<file path="src/rtl/apb_initiator.sv">
// apb_initiator: command-to-APB bridge sequencing IDLE/SETUP/ACCESS with registered outputs.
// Optional ACCESS-phase timeout is compiled in by defining APB_INITIATOR_TIMEOUT_EN.
module apb_initiator #(
    parameter int TIMEOUT_CYCLES = 16
) (
    input  logic        pClk,
    input  logic        pReset,
    input  logic        cmd_valid,
    output logic        cmd_ready,
    input  logic        cmd_write,
    input  logic [31:0] cmd_addr,
    input  logic [31:0] cmd_wdata,
    output logic        rsp_valid,
    output logic [31:0] rsp_rdata,
    output logic        rsp_err,
    output logic        pSel,
    output logic        pEnable,
    output logic        pWrite,
    output logic [31:0] pAddr,
    output logic [31:0] pWdata,
    input  logic [31:0] pReadData,
    input  logic        pReady
);
    typedef enum logic [1:0] {IDLE, SETUP, ACCESS} state_t;
    state_t state, nextState;
    logic accept, done, timedOut;
    assign accept = cmd_valid && cmd_ready;
`ifdef APB_INITIATOR_TIMEOUT_EN
    logic [7:0] waitCnt;
    // Abort on the last permitted low-pReady cycle so pEnable stays high for exactly TIMEOUT_CYCLES.
    assign timedOut = state == ACCESS && !pReady && waitCnt == 8'(TIMEOUT_CYCLES - 1);
    always_ff @(posedge pClk) begin
        if (pReset) waitCnt <= '0;
        else if (state == SETUP) waitCnt <= '0;
        else if (state == ACCESS && !pReady) waitCnt <= waitCnt + 8'd1;
    end
`else
    logic unusedTimeout;
    assign unusedTimeout = TIMEOUT_CYCLES != 0;
    assign timedOut = 1'b0;
`endif
    assign done = state == ACCESS && (pReady || timedOut);
    always_comb begin
        nextState = state == IDLE ? (accept ? SETUP : IDLE) : state == SETUP ? ACCESS : done ? IDLE : ACCESS;
    end
    always_ff @(posedge pClk) begin
        if (pReset) state <= IDLE;
        else state <= nextState;
    end
    always_ff @(posedge pClk) begin
        if (pReset) begin
            cmd_ready <= 1'b0;
            rsp_valid <= 1'b0;
            rsp_err   <= 1'b0;
            rsp_rdata <= '0;
            pSel      <= 1'b0;
            pEnable   <= 1'b0;
            pWrite    <= 1'b0;
            pAddr     <= '0;
            pWdata    <= '0;
        end else begin
            cmd_ready <= nextState == IDLE;
            pSel      <= nextState != IDLE;
            pEnable   <= nextState == ACCESS;
            rsp_valid <= done;
            rsp_err   <= timedOut;
            if (done) rsp_rdata <= (pWrite || timedOut) ? '0 : pReadData;
            if (accept) begin
                pWrite <= cmd_write;
                pAddr  <= cmd_addr;
                pWdata <= cmd_wdata;
            end
        end
    end
endmodule

</file>
<file path="config.mk">
export PLATFORM = asap7
export DESIGN_NAME = apb_initiator
export DESIGN_NICKNAME = d
export VERILOG_FILES = /design/src/rtl/apb_initiator.sv
export SDC_FILE = /design/constraint.sdc
export NUM_CORES = 1
export LEC_CHECK = 0
export BUFFER_PORTS_ARGS = -buffer_cell BUFx4_ASAP7_75t_R
export CAP_MARGIN = 40
export CORE_ASPECT_RATIO = 0.5
export CORE_UTILIZATION = 40
export CORNER = BC
export CTS_CLUSTER_SIZE = 24
export DETAILED_ROUTE_END_ITERATION = 16
export GPL_ROUTABILITY_DRIVEN = 0
export GPL_TIMING_DRIVEN = 0
export HOLD_SLACK_MARGIN = 5.0
export PLACE_DENSITY = 0.71
export SLEW_MARGIN = 30
export SYNTH_ARGS = -nofsm -noshare
export SYNTH_HDL_FRONTEND = slang
export SYNTH_SLANG_ARGS = --single-unit
</file>
<file path="constraint.sdc">
# times in ps, capacitances in fF
create_clock -name pClk -period 145 [get_ports pClk]
set_clock_uncertainty 10 [all_clocks]
set_input_delay 7.25 -clock pClk [delete_from_list [all_inputs] [get_ports pClk]]
set_output_delay 7.25 -clock pClk [all_outputs]
set_load 2 [all_outputs]
</file>
Yosys cells after proc, flatten, opt, wreduce, memory -nomap -nowiden
Cells that the tools add are included.

Input bits: 101. Word-level logic and storage cells: 22. Output and inout bits: 102. Register bits: 103.

Reduce and logical (&&, ||, !) cells: 5. Multiplexer cells: 5. Equal/unequal tests: 3.

Operators with widths (number): 2-to-1 mux 32 bit (1); 2-to-1 mux 2 bit (3); == test 2 bit (second input constant) (2); zero test 2 bit (2); == test 2 x 1 -> 1 bit (second input constant) (1); logical AND 1 bit (2); nonzero test 2 bit (1); 2-to-1 mux 1 bit (1).

Longest topological paths before layout
Gate-level depths: netlist (run 1).

Depth after elaboration: 6. Depth in mapped cells: 5. Gate-level depth less buffers: 3.

Worst setup path before layout (run 1)
No wires, ideal clock.

Kind: reg2reg. Start point: register cmd_ready. End point: register pAddr[0]. Library setup time: 10.1 ps. Clock period less this slack: 148.8 ps. Data required time: 124.9 ps. Path slack: -3.8 ps. Cell stages (with the launch flop): 5. Arrival time: 128.7 ps. Path buffers: 2. Cell sequence: DFFHQNx1 BUFx6f BUFx3 OR3x1 OA211x2.

Cells in the longest elaborated chain, start to end: 1.

Ends and longest elaborated chain: from (decl) (line 9) `output logic cmd_ready,`; from (signal assigned) (line 52) `cmd_ready <= 1'b0;`; from (signal assigned) (line 62) `cmd_ready <= nextState == IDLE;`; logical AND 1 bit (line 27) `assign accept = cmd_valid && cmd_ready;`; to (signal assigned) (line 70) `pAddr <= cmd_addr;`; to (decl) (line 19) `output logic [31:0] pAddr,`.

Every way passes these cells. A chain may end at the register's enable or synchronous reset.

Worst setup path after layout (run 1)
Start point: register cmd_ready. End point: register pWdata[29].

Cells in the longest elaborated chain, start to end: 1.

Ends and longest elaborated chain: logical AND 1 bit (line 27); to (signal assigned) (line 71) `pWdata <= cmd_wdata;`; to (decl) (line 20) `output logic [31:0] pWdata,`.

Every way passes these cells.

==> results of run 1 <==
==> path summary, 6_finish.rpt <==
kind	from	cells after the start	endpoint
setup / recovery	cmd_ready$_SDFF_PP0_	4	pWdata[29]$_SDFFE_PP0P_
hold / removal	pReset	5	rsp_rdata[10]$_SDFFE_PP0P_
setup reg to reg	cmd_ready$_SDFF_PP0_	4	pWdata[29]$_SDFFE_PP0P_
hold reg to reg	rsp_rdata[10]$_SDFFE_PP0P_	2	rsp_rdata[10]$_SDFFE_PP0P_
==> sequential cells by signal, summed over array words and instances (netlist names) <==
name,count
rsp_rdata,32
rsp_valid,1
state,2
pWdata,32
cmd_ready,1
pSel,1
pWrite,1
pAddr,32
==> cell families after synthesis <==
group / Yosys count / share of synthesized area
AO/OA/AOI/OAI: 99 / 0.1758
buffers and inverters: 184 / 0.1720
flip-flops: 102 / 0.4534
other: 1 / 0.0006668
AND/OR/NAND/NOR: 137 / 0.1980
==> timing repair <==
item,CTS,global route
pin swaps,0,29
endpoints found under the hold margin,102,34
endpoints found under the setup margin,95,101
setup buffers,6,3
resized for setup,30,30
hold buffers,165,67
gates cloned,4,1
==> final cells by class <==
| class | instances | area, um^2 |
|---|---|---|
| clock buffers | 13 | 2.464 |
| plain buffers | 49 | 7.275 |
| inverters | 135 | 6.022 |
| fillers | 716 | 48.83 |
| clock inverters | 2 | 0.1458 |
| multi-input cells | 236 | 24.70 |
| tie cells | 1 | 0.04374 |
| flip-flops and latches | 102 | 29.77 |
| well taps | 66 | 1.925 |
| repair buffers | 447 | 39.53 |
==> through the flow <==
step,power (mW),std cells
4_1_cts,2.648,980
3_3_place_gp,1.713,790
6_report,2.702,1051
2_1_floorplan,1.482,523
5_1_grt,2.763,1051
3_5_place_dp,1.714,790
==> critical path: cells and delay by family, from the launching register on <==
family                 cells  cell delay [ps]
AND/OR/NAND/NOR            1               19
buffers and inverters      2               39
AO/OA/AOI/OAI              1               26
flip-flops                 1               55
==> routing by layer <==
metal / share of wire / up-vias / track usage
M4: 0.071 / 153 / 0.03326
M5: 0.064 / 0 / 0.04111
M6: 0 / 0 / 0
M3: 0.50 / 380 / 0.2037
M7: 0 / - / 0
M2: 0.36 / 3282 / 0.1956
M1: - / 2631 / -
==> Yosys cell counts (all sizes together) <==
master and n:
INV 135, DFFHQN 102, OR3 66, OA211 65
BUF 49, OAI21 32, OR2 32, OR5 32
AND2 2, AND3 2, AND4 1, AOI21 1
NAND2 1, NOR2 1, OA21 1, TIELO 1
==> report_power, final <==
part / internal (mW) / total, mW / switching [mW]
clock network: 0.477 / 0.842 / 0.365
logic: 0.441 / 0.705 / 0.264
registers: 1.13 / 1.15 / 0.0208
total: 2.05 / 2.70 / 0.650
==> placed cells by master (no fill, tap or decap), drive strengths merged <==
cell type	Yosys	layout
TIELO	1	1
OA211	65	65
OR3	66	66
OR5	32	32
OAI21	32	32
NOR2	1	1
DFFHQN	102	102
AND4	1	1
NAND2	1	1
AND3	2	2
OR2	32	32
OA21	1	1
AND2	2	2
INV	135	137
BUF	49	509
AOI21	1	1
==> results.md, run 1 <==
- Status: finished, violations left
- Failing checks: negative setup slack
- Worst slew pin tran: 32.81 ps
- Mapped Avg Cell Area: 0.1254 um^2
- Cell Area, Synth: 65.60 um^2
- Distinct cells, synth: 22
- Setup Crit Path Kind: flip-flop to flip-flop
- Pwr Density: 24,150 nW/um^2
- Crit end category: flip-flop
- Share of cells above drive strength 1: 0.6294
- Clock Path Buffers: 2
- Final worst slack: -8.312 ps
- Critical-path cell list: BUFx6f > BUFx12f > OR3x1 > OA211x2
- #FFs+latches synth: 102
- Ant diodes: 0
- Achievable frequency: 6.523 GHz
- Routed Antenna Nets: 0
- Port bufs: 201
- WL final: 1855 um
- Final core area utilization: 0.6962
- Via count: 6,446
- Finish-stage setup viols: 81
- Dominant cells by area after synthesis: DFFHQNx1 (45%), OA211x2 (12%), OR3x1 (8.8%), INVx1 (8.7%), OAI21x1 (5.7%)
- Pin count of the biggest net entering global routing: 17
- Worst Path Max Fanout: 10
- Clock Latency Late Sink: 49 ps
- Clk pin slew, worst setup/hold paths: 25 ps
- Count of pins over their slew limit: 0
- Vias in the first global route: 6,066
- Synth warnings: 1
- M4 WL: 132 um
- Die Y-Extent: 11.06 um
- Area of the core: 160.7 um^2
- Final hold vios: 0
- Post-synth top area share: 0.4534
- # H-tree levels: 3
- HP Class: input port to flip-flop
- Crit path DAT: 192 ps
- Area growth from synthesis to layout: 70.55%
- Initial Util: 0.4082
- Sum Neg Setup Slack: -427.2 ps
- Period Utilization, post-route: 1.057
- Mapped Cells: 523
- GR Util All Layers: 0.09715
- Final hold slack: 7.458 ps
- DP Area: 88.28 um^2
- Die area: 222.3 um^2
- Die X: 20.11 um
- Sequential share of the synthesized area: 0.4534
- Global-route wire length before repair: 2816 um
- Number of DRC markers in iteration 0: 120
- R2r setup slk: -8 ps
- Nets: 1,082
- Slowest cell on crit path: DFFHQNx2
- Pre-CTS WS: -14.35 ps
- Syn Nets: 624
- DR vias/cell: 6.133
- Wire per inst: 1.765 um
- Number of remaining DRC errors: 0
- Slew margin rel.: 0.8975
- Max incr delay on CP: 55 ps
- Final min period: 153.3 ps
- Max IR drop VDD: 8.157 mV
- Ports: 203
- CTS Buf Count: 9
- Routed wl M3: 934 um
- CTS tree: built
- Static Leak: 77.74 nW
- Hpwl dp: 1209 um
- CTS Sinks: 102
- Initial DRT Pass Iterations: 3
- WP data required: 183 ps
- Max cap viols: 0
- RSZ-0062 raised after global routing: true
- Post-route cell area: 111.9 um^2
- Gr ovfl total: 0
- Synth area leader: DFFHQNx1
- CTS root buffer: BUFx4
- Wl on M2: 669 um
- Worst Setup Start Kind: flip-flop
- Rows: 33
Note: power is estimated with default switching activity, not from simulation.
==> inputs of run 2 (changes only) <==
--- a/config.mk
+++ b/config.mk
@@ -8,6 +8,7 @@
 export BUFFER_PORTS_ARGS = -buffer_cell BUFx4_ASAP7_75t_R
 export CAP_MARGIN = 40
 export CORE_ASPECT_RATIO = 0.5
+export CORE_MARGIN = 1.2
 export CORE_UTILIZATION = 40
 export CORNER = BC
 export CTS_CLUSTER_SIZE = 24
==> run 2 against run 1 <==
The run still ends with negative setup slack unresolved. Worst hold slack improved by 0.56 ps. Critical path depth is the same. Non-clock buffer count grew 6. Sequential power is essentially flat. First-iteration DRC count fell by 13%. Sequential cell count did not move. Global-route usage fell by 0.19 points. Maximum frequency rose by 0.59%. Setup slack improved by 0.90 ps. Via count rose by 1.8%. Combinational power increased by 2%. Clock power fell by 14%. Critical endpoint is now pAddr[2]$_SDFFE_PP0P_.
==> results.md, run 2 (same netlist as run 1, synthesis figures left out) <==
- Setup Crit Path Kind: flip-flop to flip-flop
- Crit path DAT: 190 ps
- Vias in the first global route: 6,106
- Die X: 20.51 um
- Ports: 203
- Worst Setup Start Kind: flip-flop
- RSZ-0062 raised after global routing: true
- CTS root buffer: BUFx4
- Static Leak: 78.12 nW
- Nets: 1,088
- Overall Power: 2.600 mW
- Number of DRC markers in iteration 0: 104
- Global-route wire length before repair: 2920 um
- R2r setup slk: -7 ps
- Crit end category: flip-flop
- Final hold slack: 8.015 ps
- Initial Util: 0.4209
- Routed Antenna Nets: 0
- Hpwl dp: 1278 um
- Die Y-Extent: 11.46 um
- Setup crit start: cmd_ready$_SDFF_PP0_
- Final worst slack: -7.411 ps
- HP Class: input port to flip-flop
- Max cap viols: 0
- Pwr Density: 23,170 nW/um^2
- Rows: 32
- Port bufs: 201
- # fillers: 748
- CTS tree: built
- WP data required: 182 ps
- # H-tree levels: 3
- Die area: 234.9 um^2
- Final core area utilization: 0.7199
- CTS Sinks: 102
- Clk pin slew, worst setup/hold paths: 21 ps
- Gr ovfl total: 0
- Final min period: 152.4 ps
- Final hold vios: 0
- Commonest non-fill, non-tap cell in the layout: BUFx2
- Ant diodes: 0
- Wire per inst: 1.852 um
- Worst R2R Path Depth: 4
- Initial DRT Pass Iterations: 4
- Clock Path Buffers: 2
- DR vias/cell: 6.222
- CTS Buf Count: 9
- Routing usage on M3: 0.1923
- Worst Path Max Fanout: 10
- GR Util M4: 0.03645
- GR Layer Usage M2: 0.1918
- R2r endpoint: pAddr[2]$_SDFFE_PP0P_
- GR Util All Layers: 0.09525
- Slew margin rel.: 0.9006
- Pin count of the biggest net entering global routing: 16
- Number of remaining DRC errors: 0
- Max IR drop VDD: 8.632 mV
- Area growth from synthesis to layout: 71.02%
- Area of the core: 155.8 um^2
- WL final: 1954 um
- Crit path capture: pAddr[2]$_SDFFE_PP0P_
- Via count: 6,564
- Status: finished, violations left
- Largest regs: pAddr: 32 flops, pWdata: 32 flops, rsp_rdata: 32 flops
- R2R Path Start: cmd_ready$_SDFF_PP0_
- Count of pins over their slew limit: 0
- Worst slew pin tran: 31.81 ps
- Most frequent cells in the layout: BUFx2 (251), BUFx4 (208), INVx1 (130)
- Sum Neg Setup Slack: -286.3 ps
- Finish-stage setup viols: 70
- Global route hottest layer: M3
- Clock Latency Late Sink: 48 ps
- Achievable frequency: 6.561 GHz
- Failing checks: negative setup slack
- Share of cells above drive strength 1: 0.6317
- Period Utilization, post-route: 1.051
## run 2: what timing repair did
item                                   CTS  global route
cloned                                   6             4
pin swaps                                2            27
setup buffers                            6             4
setup endpoints to repair               87            98
hold buffers                           165            67
endpoints found under the hold margin  102            34
resized for setup                       40            27
## run 2: worst max-delay path, stage by stage, from the launching register on
cell      delay [ps]
DFFHQNx2          54
BUFx6f            23
BUFx6f            17
OR3x1             20
OA211x2           25
## run 2: how the worst min path moves through the flow
stage | startpoint | endpoint | slack, ps | depth (start not counted)
after floorplan | pReadData[0] | rsp_rdata[0]$_SDFFE_PP0P_ | 10 | 3
after global placement | pReadData[23] | rsp_rdata[23]$_SDFFE_PP0P_ | 28 | 4
after detailed placement | pReadData[0] | rsp_rdata[0]$_SDFFE_PP0P_ | 29 | 4
after CTS | cmd_wdata[14] | pWdata[14]$_SDFFE_PP0P_ | -12 | 3
after global routing | pReset | rsp_rdata[10]$_SDFFE_PP0P_ | 8 | 5
final | pReset | state[0]$_SDFF_PP0_ | 8 | 5
## run 2: report_power, final
group / leakage (nW) / total [mW] / switching, mW / internal [mW]
clock: 1.82 / 0.728 / 0.359 / 0.370
combinational: 59.6 / 0.717 / 0.268 / 0.449
sequential: 16.7 / 1.15 / 0.0206 / 1.13
total: 78.1 / 2.60 / 0.647 / 1.95
## run 2: layer usage
| metal | wire (um) | vias to the layer above |
|---|---|---|
| M1 | - | 2643 |
| M2 | 693 | 3366 |
| M3 | 963 | 402 |
| M4 | 170 | 153 |
| M5 | 127 | 0 |
| M6 | 0 | 0 |
| M7 | 0 | - |
## run 2: through the flow
step | setup WS [ps] | instances | cell area (um^2)
floorplan | -0.8716 | 523 | 65.84
global placement | -14.17 | 788 | 88.22
detailed placement | -12.65 | 788 | 88.22
CTS | -4.177 | 980 | 105.2
global route | -9.218 | 1055 | 112.2
finish | -7.411 | 1055 | 112.2
## run 2: cell type report
cell class	count	area (um^2)	share of cell area
Tap cell	64	1.866	0.01664
Timing Repair Buffer	453	40.31	0.3594
Sequential cell	102	29.77	0.2654
Clock inverter	1	0.07290	0.0006499
Buffer	49	7.334	0.06538
Multi-Input combinational cell	236	24.70	0.2202
Inverter	135	6.022	0.05368
Tie cell	1	0.04374	0.0003899
Clock buffer	14	2.056	0.01833
==> inputs of run 3 (changes only) <==
--- a/config.mk
+++ b/config.mk
@@ -9,14 +9,14 @@
 export CAP_MARGIN = 40
 export CORE_ASPECT_RATIO = 0.5
 export CORE_MARGIN = 1.2
-export CORE_UTILIZATION = 40
+export CORE_UTILIZATION = 45
 export CORNER = BC
 export CTS_CLUSTER_SIZE = 24
 export DETAILED_ROUTE_END_ITERATION = 16
 export GPL_ROUTABILITY_DRIVEN = 0
 export GPL_TIMING_DRIVEN = 0
 export HOLD_SLACK_MARGIN = 5.0
-export PLACE_DENSITY = 0.71
+export PLACE_DENSITY = 0.78
 export SLEW_MARGIN = 30
 export SYNTH_ARGS = -nofsm -noshare
 export SYNTH_HDL_FRONTEND = slang
==> run 3 against run 2 <==
The flow still finishes with violations (negative setup slack). Sequential share of layout area up 0.083 points. Register-to-register slack worse by 2 ps. Cell count is 0.57% lower. Via count rose by 1.9%. Global-route usage grew 0.93 points. Worst hold slack lost 0.61 ps. Sequential cell count did not move. Critical path depth stayed put. Maximum frequency down 1.3%. Routed wire length increased by 3.6%. Setup slack worse by 2.0 ps. Clock power grew 14%. Largest power group unchanged.
==> results.md, run 3 (same netlist as run 1, synthesis figures left out) <==
- Status: finished, violations left
- Failing checks: negative setup slack
- Rows: 31
- Largest regs: pAddr: 32 flops, pWdata: 32 flops, rsp_rdata: 32 flops
- R2r endpoint: pWdata[30]$_SDFFE_PP0P_
- Routed Antenna Nets: 0
- HP Class: input port to flip-flop
- Slew margin rel.: 0.9015
- Number of DRC markers in iteration 0: 88
- Achievable frequency: 6.475 GHz
- R2r setup slk: -9 ps
- Max cap viols: 0
- Most frequent cells in the layout: BUFx2 (254), BUFx4 (208), INVx1 (130)
- Final hold slack: 7.403 ps
- Port bufs: 201
- Final worst slack: -9.437 ps
- Final min period: 154.4 ps
- Max IR drop VDD: 8.360 mV
- Initial Util: 0.4607
- Crit path capture: pWdata[30]$_SDFFE_PP0P_
- CTS tree: built
- DR vias/cell: 6.374
- Final hold vios: 0
- Area growth from synthesis to layout: 70.48%
- Static Leak: 77.82 nW
- Commonest non-fill, non-tap cell in the layout: BUFx2
- Setup crit start: cmd_ready$_SDFF_PP0_
- R2R Path Start: cmd_ready$_SDFF_PP0_
- Number of remaining DRC errors: 0
- Ports: 203
- # H-tree levels: 3
- Clock Latency Late Sink: 50 ps
- Finish-stage setup viols: 93
- CTS root buffer: BUFx4
- Period Utilization, post-route: 1.065
- Die Y-Extent: 10.94 um
- Die X: 19.47 um
- # fillers: 602
- WP data required: 184 ps
- Crit end category: flip-flop
- Worst Setup Start Kind: flip-flop
- Worst R2R Path Depth: 4
- Die area: 213.0 um^2
- Global-route wire length before repair: 2909 um
- Setup Crit Path Kind: flip-flop to flip-flop
- WL final: 2025 um
- Via count: 6,686
- Area of the core: 142.4 um^2
- Gr ovfl total: 0
- Vias in the first global route: 6,136
- Worst Path Max Fanout: 10
- Worst slew pin tran: 31.51 ps
- Wire per inst: 1.930 um
- Initial DRT Pass Iterations: 3
- Pin count of the biggest net entering global routing: 17
- Ant diodes: 0
- CTS Sinks: 102
- Sum Neg Setup Slack: -436.7 ps
- Worst Hold Depth: 5
- Clock Path Buffers: 2
- Hpwl dp: 1251 um
- CTS Buf Count: 9
- Pwr Density: 24,070 nW/um^2
- RSZ-0062 raised after global routing: true
- Share of cells above drive strength 1: 0.6302
- Crit path DAT: 193 ps
- Count of pins over their slew limit: 0
- GR Util All Layers: 0.1045
- Nets: 1,083
- Clk pin slew, worst setup/hold paths: 23 ps
-- run 3: changes by cell type in the layout (fill, tap and decap cells not counted), sizes merged --
cell and delta:
BUF -5, INV +1
-- run 3: power breakdown --
group / total (mW) / internal, mW / switching, mW
clock: 0.828 / 0.456 / 0.372
combinational: 0.710 / 0.441 / 0.269
sequential: 1.15 / 1.13 / 0.0210
total: 2.69 / 2.03 / 0.662
-- run 3: layer usage --
metal | track usage | vias to the layer above | wire length, um
M1 | - | 2634 | -
M2 | 0.2026 | 3442 | 677
M4 | 0.03954 | 157 | 160
M3 | 0.2183 | 453 | 1051
M7 | 0 | - | 0
M5 | 0.04931 | 0 | 136
M6 | 0 | 0 | 0
-- run 3: metrics by stage --
step	power [mW]	instance area [um^2]	instances	setup WS [ps]	util
after floorplan	1.482	65.84	523	-0.8716	-
after global placement	1.711	88.17	786	-13.89	0.6193
after detailed placement	1.714	88.17	786	-13.99	0.6193
after CTS	2.623	104.6	976	-6.080	0.7348
after global routing	2.746	111.8	1049	-12.02	0.7855
final	2.692	111.8	1049	-9.437	0.7855
-- run 3: worst min path at each step --
| stage | endpoint | slack (ps) | start |
|---|---|---|---|
| 6_report | cmd_ready$_SDFF_PP0_ | 7 | pReset |
| 5_1_grt | rsp_rdata[10]$_SDFFE_PP0P_ | 7 | pReset |
| 4_1_cts | pAddr[9]$_SDFFE_PP0P_ | -12 | cmd_addr[9] |
| 3_5_place_dp | rsp_rdata[28]$_SDFFE_PP0P_ | 29 | pReadData[28] |
| 3_3_place_gp | rsp_rdata[23]$_SDFFE_PP0P_ | 28 | pReadData[23] |
| 2_1_floorplan | rsp_rdata[0]$_SDFFE_PP0P_ | 10 | pReadData[0] |
-- run 3: area by class of cell --
cell class,count,area [um^2],share of cell area
well taps,62,1.808,0.01617
flip-flops and latches,102,29.77,0.2662
inverters,135,6.022,0.05385
clock inverters,2,0.1458,0.001304
repair buffers,448,39.63,0.3544
plain buffers,49,7.290,0.06519
multi-input cells,236,24.70,0.2209
clock buffers,14,2.420,0.02164
tie cells,1,0.04374,0.0003911
-- run 3: critical path, stage by stage (launching register included) --
cell	delay (ps)
DFFHQNx2	55
BUFx6f	22
BUFx6f	17
OR3x1	20
OA211x2	26
-- run 3: repair_timing --
action                     CTS  global route
setup buffers                6             1
pin swaps                    0            28
setup endpoints to repair   95           102
gates resized for setup     29            31
cloned                       4             4
hold buffers               164            69
hold endpoints to repair   102            35
